<file path="config.mk">
export PLATFORM = asap7
export DESIGN_NAME = wide_add_sequencer_flat
export DESIGN_NICKNAME = d
export VERILOG_FILES = /design/src/rtl/wide_add_sequencer_if.sv /design/src/rtl/wide_add_sequencer.sv /design/src/flat_wrapper.sv
export SDC_FILE = /design/constraint.sdc
export NUM_CORES = 2
export LEC_CHECK = 0
export BUFFER_PORTS_ARGS = -buffer_cell BUFx3_ASAP7_75t_R
export CAP_MARGIN = 10
export CORE_UTILIZATION = 50
export CORNER = BC
export CTS_BUF_LIST = BUFx8_ASAP7_75t_R
export DETAILED_ROUTE_END_ITERATION = 10
export GPL_TIMING_DRIVEN = 0
export MAX_ROUTING_LAYER = M5
export PLACE_DENSITY = 0.76
export SETUP_SLACK_MARGIN = 10.0
export SLEW_MARGIN = 30
export SYNTH_ARGS = -nofsm -noshare
export SYNTH_HDL_FRONTEND = slang
export SYNTH_SLANG_ARGS = --single-unit
</file>
<file path="constraint.sdc">
# times in ps, capacitances in fF
create_clock -name clk -period 382 [get_ports clk]
set_clock_uncertainty 20 [all_clocks]
set_input_delay 76.4 -clock clk [delete_from_list [all_inputs] [get_ports clk]]
set_output_delay 76.4 -clock clk [all_outputs]
set_load 5 [all_outputs]
</file>
<file path="src/rtl/wide_add_sequencer_if.sv">
// Request/response bus of the wide add/subtract sequencer.
// The master side is the operand source / result sink; the slave side is the sequencer.
interface wide_add_sequencer_if #(
  parameter int NWORDS = 4
);
  localparam int W = NWORDS * 64;

  logic         in_valid;
  logic         in_ready;
  logic [W-1:0] in_a;
  logic [W-1:0] in_b;
  logic         in_sub;
  logic         out_valid;
  logic         out_ready;
  logic [W-1:0] out_sum;
  logic         out_cout;
  logic         out_ovf;

  modport master (
    output in_valid, in_a, in_b, in_sub, out_ready,
    input  in_ready, out_valid, out_sum, out_cout, out_ovf
  );

  modport slave (
    input  in_valid, in_a, in_b, in_sub, out_ready,
    output in_ready, out_valid, out_sum, out_cout, out_ovf
  );
endinterface

</file>
<file path="src/rtl/wide_add_sequencer.sv">
// Wide (NWORDS*64-bit) add/subtract built by time-multiplexing one external
// combinational 64-bit adder, least-significant word first, with the carry
// chained through a register. Subtract is A + ~B + 1: B words are inverted on
// the way to the adder and the initial carry is seeded with 1.
module wide_add_sequencer #(
  parameter int NWORDS = 4,
  parameter int IDXW   = 4
) (
  input  logic                       clk,
  input  logic                       rst,
  wide_add_sequencer_if.slave        bus,
  output logic [63:0]                adder_a,
  output logic [63:0]                adder_b,
  output logic                       adder_cin,
  input  logic [63:0]                adder_sum,
  input  logic                       adder_cout
);
  localparam int              W        = NWORDS * 64;
  localparam logic [IDXW-1:0] LAST_IDX = IDXW'(NWORDS - 1);

  typedef enum logic [1:0] {
    S_IDLE = 2'd0,
    S_BUSY = 2'd1,
    S_DONE = 2'd2
  } state_e;

  state_e          state_q, state_d;
  logic [W-1:0]    a_q, a_d;
  logic [W-1:0]    b_q, b_d;
  logic [W-1:0]    sum_q, sum_d;
  logic            sub_q, sub_d;
  logic            carry_q, carry_d;
  logic            cout_q, cout_d;
  logic            ovf_q, ovf_d;
  logic [IDXW-1:0] idx_q, idx_d;

  logic [63:0]     word_a;
  logic [63:0]     word_b;
  logic            last_word;

  assign last_word = (idx_q == LAST_IDX);

  // Handshake and result outputs; the result comes straight from registers.
  assign bus.in_ready  = (state_q == S_IDLE) && !rst;
  assign bus.out_valid = (state_q == S_DONE) && !rst;
  assign bus.out_sum   = sum_q;
  assign bus.out_cout  = cout_q;
  assign bus.out_ovf   = ovf_q;

  // Pick the operand words addressed by idx; B is inverted for subtract.
  always_comb begin
    word_a = 64'd0;
    word_b = 64'd0;
    for (int i = 0; i < NWORDS; i++) begin
      if (idx_q == IDXW'(i)) begin
        word_a = a_q[i*64 +: 64];
        word_b = b_q[i*64 +: 64] ^ {64{sub_q}};
      end else begin
        word_a = word_a;
        word_b = word_b;
      end
    end
  end

  // Feed the external adder only while sequencing; park it at zero otherwise.
  always_comb begin
    if (state_q == S_BUSY) begin
      adder_a   = word_a;
      adder_b   = word_b;
      adder_cin = carry_q;
    end else begin
      adder_a   = 64'd0;
      adder_b   = 64'd0;
      adder_cin = 1'b0;
    end
  end

  // Next-state and datapath update for the IDLE/BUSY/DONE sequencer.
  always_comb begin
    state_d = state_q;
    a_d     = a_q;
    b_d     = b_q;
    sub_d   = sub_q;
    idx_d   = idx_q;
    carry_d = carry_q;
    sum_d   = sum_q;
    cout_d  = cout_q;
    ovf_d   = ovf_q;

    case (state_q)
      S_IDLE: begin
        if (bus.in_valid && bus.in_ready) begin
          a_d     = bus.in_a;
          b_d     = bus.in_b;
          sub_d   = bus.in_sub;
          idx_d   = {IDXW{1'b0}};
          carry_d = bus.in_sub;
          state_d = S_BUSY;
        end else begin
          state_d = S_IDLE;
        end
      end

      S_BUSY: begin
        for (int i = 0; i < NWORDS; i++) begin
          if (idx_q == IDXW'(i)) begin
            sum_d[i*64 +: 64] = adder_sum;
          end else begin
            sum_d[i*64 +: 64] = sum_q[i*64 +: 64];
          end
        end
        carry_d = adder_cout;
        if (last_word) begin
          // Sign overflow: same-sign adder inputs producing a different-sign sum.
          cout_d  = adder_cout;
          ovf_d   = (adder_a[63] == adder_b[63]) && (adder_sum[63] != adder_a[63]);
          idx_d   = {IDXW{1'b0}};
          state_d = S_DONE;
        end else begin
          idx_d   = idx_q + {{(IDXW-1){1'b0}}, 1'b1};
          state_d = S_BUSY;
        end
      end

      S_DONE: begin
        if (bus.out_ready) begin
          state_d = S_IDLE;
        end else begin
          state_d = S_DONE;
        end
      end

      default: begin
        state_d = S_IDLE;
      end
    endcase
  end

  // State registers with synchronous reset; reset aborts any operation in flight.
  always_ff @(posedge clk) begin
    if (rst) begin
      state_q <= S_IDLE;
      a_q     <= {W{1'b0}};
      b_q     <= {W{1'b0}};
      sub_q   <= 1'b0;
      idx_q   <= {IDXW{1'b0}};
      carry_q <= 1'b0;
      sum_q   <= {W{1'b0}};
      cout_q  <= 1'b0;
      ovf_q   <= 1'b0;
    end else begin
      state_q <= state_d;
      a_q     <= a_d;
      b_q     <= b_d;
      sub_q   <= sub_d;
      idx_q   <= idx_d;
      carry_q <= carry_d;
      sum_q   <= sum_d;
      cout_q  <= cout_d;
      ovf_q   <= ovf_d;
    end
  end
endmodule

</file>
<file path="src/flat_wrapper.sv">
// flat-port wrapper written by rule: the top's interface ports become plain ports
module wide_add_sequencer_flat 
#(
  parameter int NWORDS = 4,
  parameter int IDXW   = 4
)
  (clk, rst, adder_a, adder_b, adder_cin, adder_sum, adder_cout, bus_in_valid, bus_in_a, bus_in_b, bus_in_sub, bus_out_ready, bus_in_ready, bus_out_valid, bus_out_sum, bus_out_cout, bus_out_ovf);
  wide_add_sequencer_if #(.NWORDS(NWORDS)) bus_i ();
  input  logic clk;
  input  logic rst;
  output logic [63:0] adder_a;
  output logic [63:0] adder_b;
  output logic adder_cin;
  input  logic [63:0] adder_sum;
  input  logic adder_cout;
  input wire logic [$bits(bus_i.in_valid)-1:0] bus_in_valid;
  input wire logic [$bits(bus_i.in_a)-1:0] bus_in_a;
  input wire logic [$bits(bus_i.in_b)-1:0] bus_in_b;
  input wire logic [$bits(bus_i.in_sub)-1:0] bus_in_sub;
  input wire logic [$bits(bus_i.out_ready)-1:0] bus_out_ready;
  output wire logic [$bits(bus_i.in_ready)-1:0] bus_in_ready;
  output wire logic [$bits(bus_i.out_valid)-1:0] bus_out_valid;
  output wire logic [$bits(bus_i.out_sum)-1:0] bus_out_sum;
  output wire logic [$bits(bus_i.out_cout)-1:0] bus_out_cout;
  output wire logic [$bits(bus_i.out_ovf)-1:0] bus_out_ovf;
  assign bus_i.in_valid = bus_in_valid;
  assign bus_i.in_a = bus_in_a;
  assign bus_i.in_b = bus_in_b;
  assign bus_i.in_sub = bus_in_sub;
  assign bus_i.out_ready = bus_out_ready;
  assign bus_in_ready = bus_i.in_ready;
  assign bus_out_valid = bus_i.out_valid;
  assign bus_out_sum = bus_i.out_sum;
  assign bus_out_cout = bus_i.out_cout;
  assign bus_out_ovf = bus_i.out_ovf;
  wide_add_sequencer #(.NWORDS(NWORDS), .IDXW(IDXW)) u_core (.clk(clk), .rst(rst), .bus(bus_i), .adder_a(adder_a), .adder_b(adder_b), .adder_cin(adder_cin), .adder_sum(adder_sum), .adder_cout(adder_cout));
endmodule
</file>
==> results.cfg <==
[status]
status = finished with violations
violations = negative setup slack

[clocking]
cts_buffers = 89
cts.path.max_buffers = 3
clockRootBuffer = BUFx8
cts_tree = done
insertion_delay_ps = 76
clk_pin_slew_worst_paths_ps = 13
htreeDepth = 3
cts_num_sinks = 778

[worst_setup_path]
worst-path-buf-inv = 4
path_cells = BUFx6f -> AND4x2 -> AND3x4 -> BUFx6f -> BUFx2 -> AO221x1 -> AO32x1 -> BUFx3
crit_path_start_kind = register
path_delay_family = buffers and inverters
worstSetupPathType = reg -> out
cp_slowest_cell = DFFHQNx1
critPathMaxStageDelay_ps = 39
critical_path_required_ps = 286
worstPathArrival_ps = 297
cp_max_fo = 10
path_common_cell = BUFx6f
crit_path_end_kind = output pin

[logic_synthesis]
syn_nets = 4360
synth_top_cell_by_area = DFFHQNx1
synth_cells = 3778
netlist_area_sq_um = 510
synthTopCellsByArea = DFFHQNx1 45%, OA211x2 18%, NAND2x1 7.5%
synth_top_area_share = 0.445
synth_cell_types = 36
yosysSeqAreaShare = 0.445
syn_avg_cell_area_sq_um = 0.135
synth-async-reset-ratio = 0
synth-seq-cells = 778
ys.warnings.count = 1
synthFlopType = DFFHQNx1

[drt]
detail_route.wl_per_cell_um = 3.37
drtAntennaViolNets = 0
wl_m2_um = 6010
first_pass_iters = 5
drt_wl_total_um = 19300
wl_m4_um = 3570
viasPerCell = 8.36
drc = 0
route.m3.wl_um = 8480
drtIter0Drc = 1575
num_vias = 47900

[timing]
drv_slew = 0
period_needed_ps = 393
worstMarginPinSlew_ps = 64.5
timing.fmax_ghz = 2.54
max_slew_margin = 0.798
finalWorstSetupSlack_ps = -11.4
rsz0062_at_grt = true
finalSetupViolCount = 102
hold_violations = 0
period_share = 1.03

[floorplanning]
die_h_um = 33.9
fp.dieW_um = 33.9
rows = 117
core_sq_um = 1010
ios = 971
die-area_sq_um = 1150
start_util = 0.506

[finish]
layout-drive-gt1-share = 0.589
nets = 5955
area_growth_pct = 32.2
antennaDiodeCount = 0
finalNonFillerCells = 5733

[placement]
place_ws_ps = 18.3
portBuffers = 969
dp_hpwl_um = 14700
globalplace.congestion = 0.729
dp.cells = 5040

[global_route]
grt_max_degree = 13
grt_pass1_vias = 41300
grt_pass1_wl_um = 26600
grt_usage = 0.250
grt_overflow_total = 0

[power_and_ir_drop]
peakVddDrop_mv = 4.83
p_per_area_nw_per_um2 = 11200
total_power_mw = 7.56
p_leak_nw = 460

[hold_path]
hold_path_class = in -> reg

[flow_run]
maxCapViolations = 0
## flip-flops by register name, indices dropped and copies added (netlist names)
name                 cells
u_core.bus.out_ovf       1
u_core.sub_q             1
u_core.a_q             256
u_core.idx_q             4
u_core.bus.out_cout      1
u_core.state_q           2
u_core.carry_q           1
u_core.b_q             256
u_core.bus.out_sum     256
## report_power, final
group	total, mW	internal (mW)	switching [mW]	leakage, nW
logic	1.55	0.812	0.733	314
clock network	2.58	1.42	1.16	19.1
registers	3.44	3.31	0.125	127
## per-stage QoR
stage               hold WS (ps)  setup TNS [ps]   util  instance area (sq um)
floorplan                   19.0               0      -                    510
global placement            20.4               0  0.599                    603
detailed placement          20.7               0  0.599                    603
CTS                       0.0259            -988  0.667                    671
global route               0.714           -1685  0.670                    674
finish                      6.43            -431  0.670                    674
## final cells by class
| class | instances | area (sq um) |
|---|---|---|
| Buffer | 395 | 36.2 |
| Clock buffer | 118 | 20.6 |
| Clock inverter | 40 | 2.14 |
| Fill cell | 4960 | 333 |
| Inverter | 480 | 21.2 |
| Multi-Input combinational cell | 2125 | 233 |
| Sequential cell | 778 | 227 |
| Tap cell | 293 | 8.54 |
| Timing Repair Buffer | 1504 | 126 |
## repair_timing
| action | CTS | global route |
|---|---|---|
| setup endpoints to repair | 129 | 128 |
| gates cloned | 5 | 6 |
| resized for setup | 210 | 47 |
| pin swaps | 25 | 13 |
| hold buffers | 498 | 0 |
| setup buffers | 21 | 5 |
| hold endpoints to repair | 557 | 0 |
## per-layer routing
layer	share of wire	global-route usage	vias to the layer above
M1	-	-	16700
M2	0.31	0.417	25200
M3	0.44	0.363	5167
M4	0.18	0.0959	960
M5	0.065	0.0707	0
M6	0	-	0
M7	0	-	-
## final timing paths
kind,from,end,slack [ps],cells after the start
hold reg to reg,u_core.bus.out_sum[255],u_core.bus.out_sum[255],21,1
setup reg to reg,u_core.state_q[1],u_core.b_q[13],103,10
setup / recovery,u_core.idx_q[1],adder_b[55],-11,8
hold / removal,adder_sum[61],u_core.bus.out_sum[125],6,2
## kinds of logic (layout without fill, tap and decap cells)
group | Yosys count | after routing | synth area share
AO/OA/AOI/OAI | 1230 | 1230 | 0.299
buffers and inverters | 875 | 2537 | 0.0997
flip-flops | 778 | 778 | 0.445
AND/OR/NAND/NOR | 884 | 884 | 0.152
XOR/XNOR | 11 | 11 | 0.00346
## cell usage after synthesis, types with 10 or more instances
cell type,n
OAI22x1,13
BUFx2,346
NOR2x1,69
XOR2x2,10
NAND2x1,437
AO21x1,24
AND2x2,15
AO32x1,50
OR3x1,133
OA211x2,784
BUFx3,43
OR2x2,207
OA222x2,64
AO221x1,222
INVx1,478
OA21x2,66
DFFHQNx1,778
## cells in the final DEF (no fill, tap or decap), drive strengths merged
cell       n
OA222     64
XOR2      10
XNOR2      1
AND4       7
AND5       2
AOI22      2
OA21      66
DFFHQN   778
AO221    223
AOI21      2
NOR2      69
AND2      15
NAND2    438
BUF     2017
AO32      50
OAI21      1
AO21      24
OA211    784
AOI211     1
OR2      207
OR4        3
OR3      134
OAI22     13
INV      520
AND3       7
OR5        2
## worst register-to-register path, delay by kind of cell (launching register included)
kind | cells | stage delay [ps]
AO/OA/AOI/OAI | 1 | 38
buffers and inverters | 7 | 152
flip-flops | 1 | 39
AND/OR/NAND/NOR | 2 | 28
Note: power is estimated with default switching activity, not from simulation.
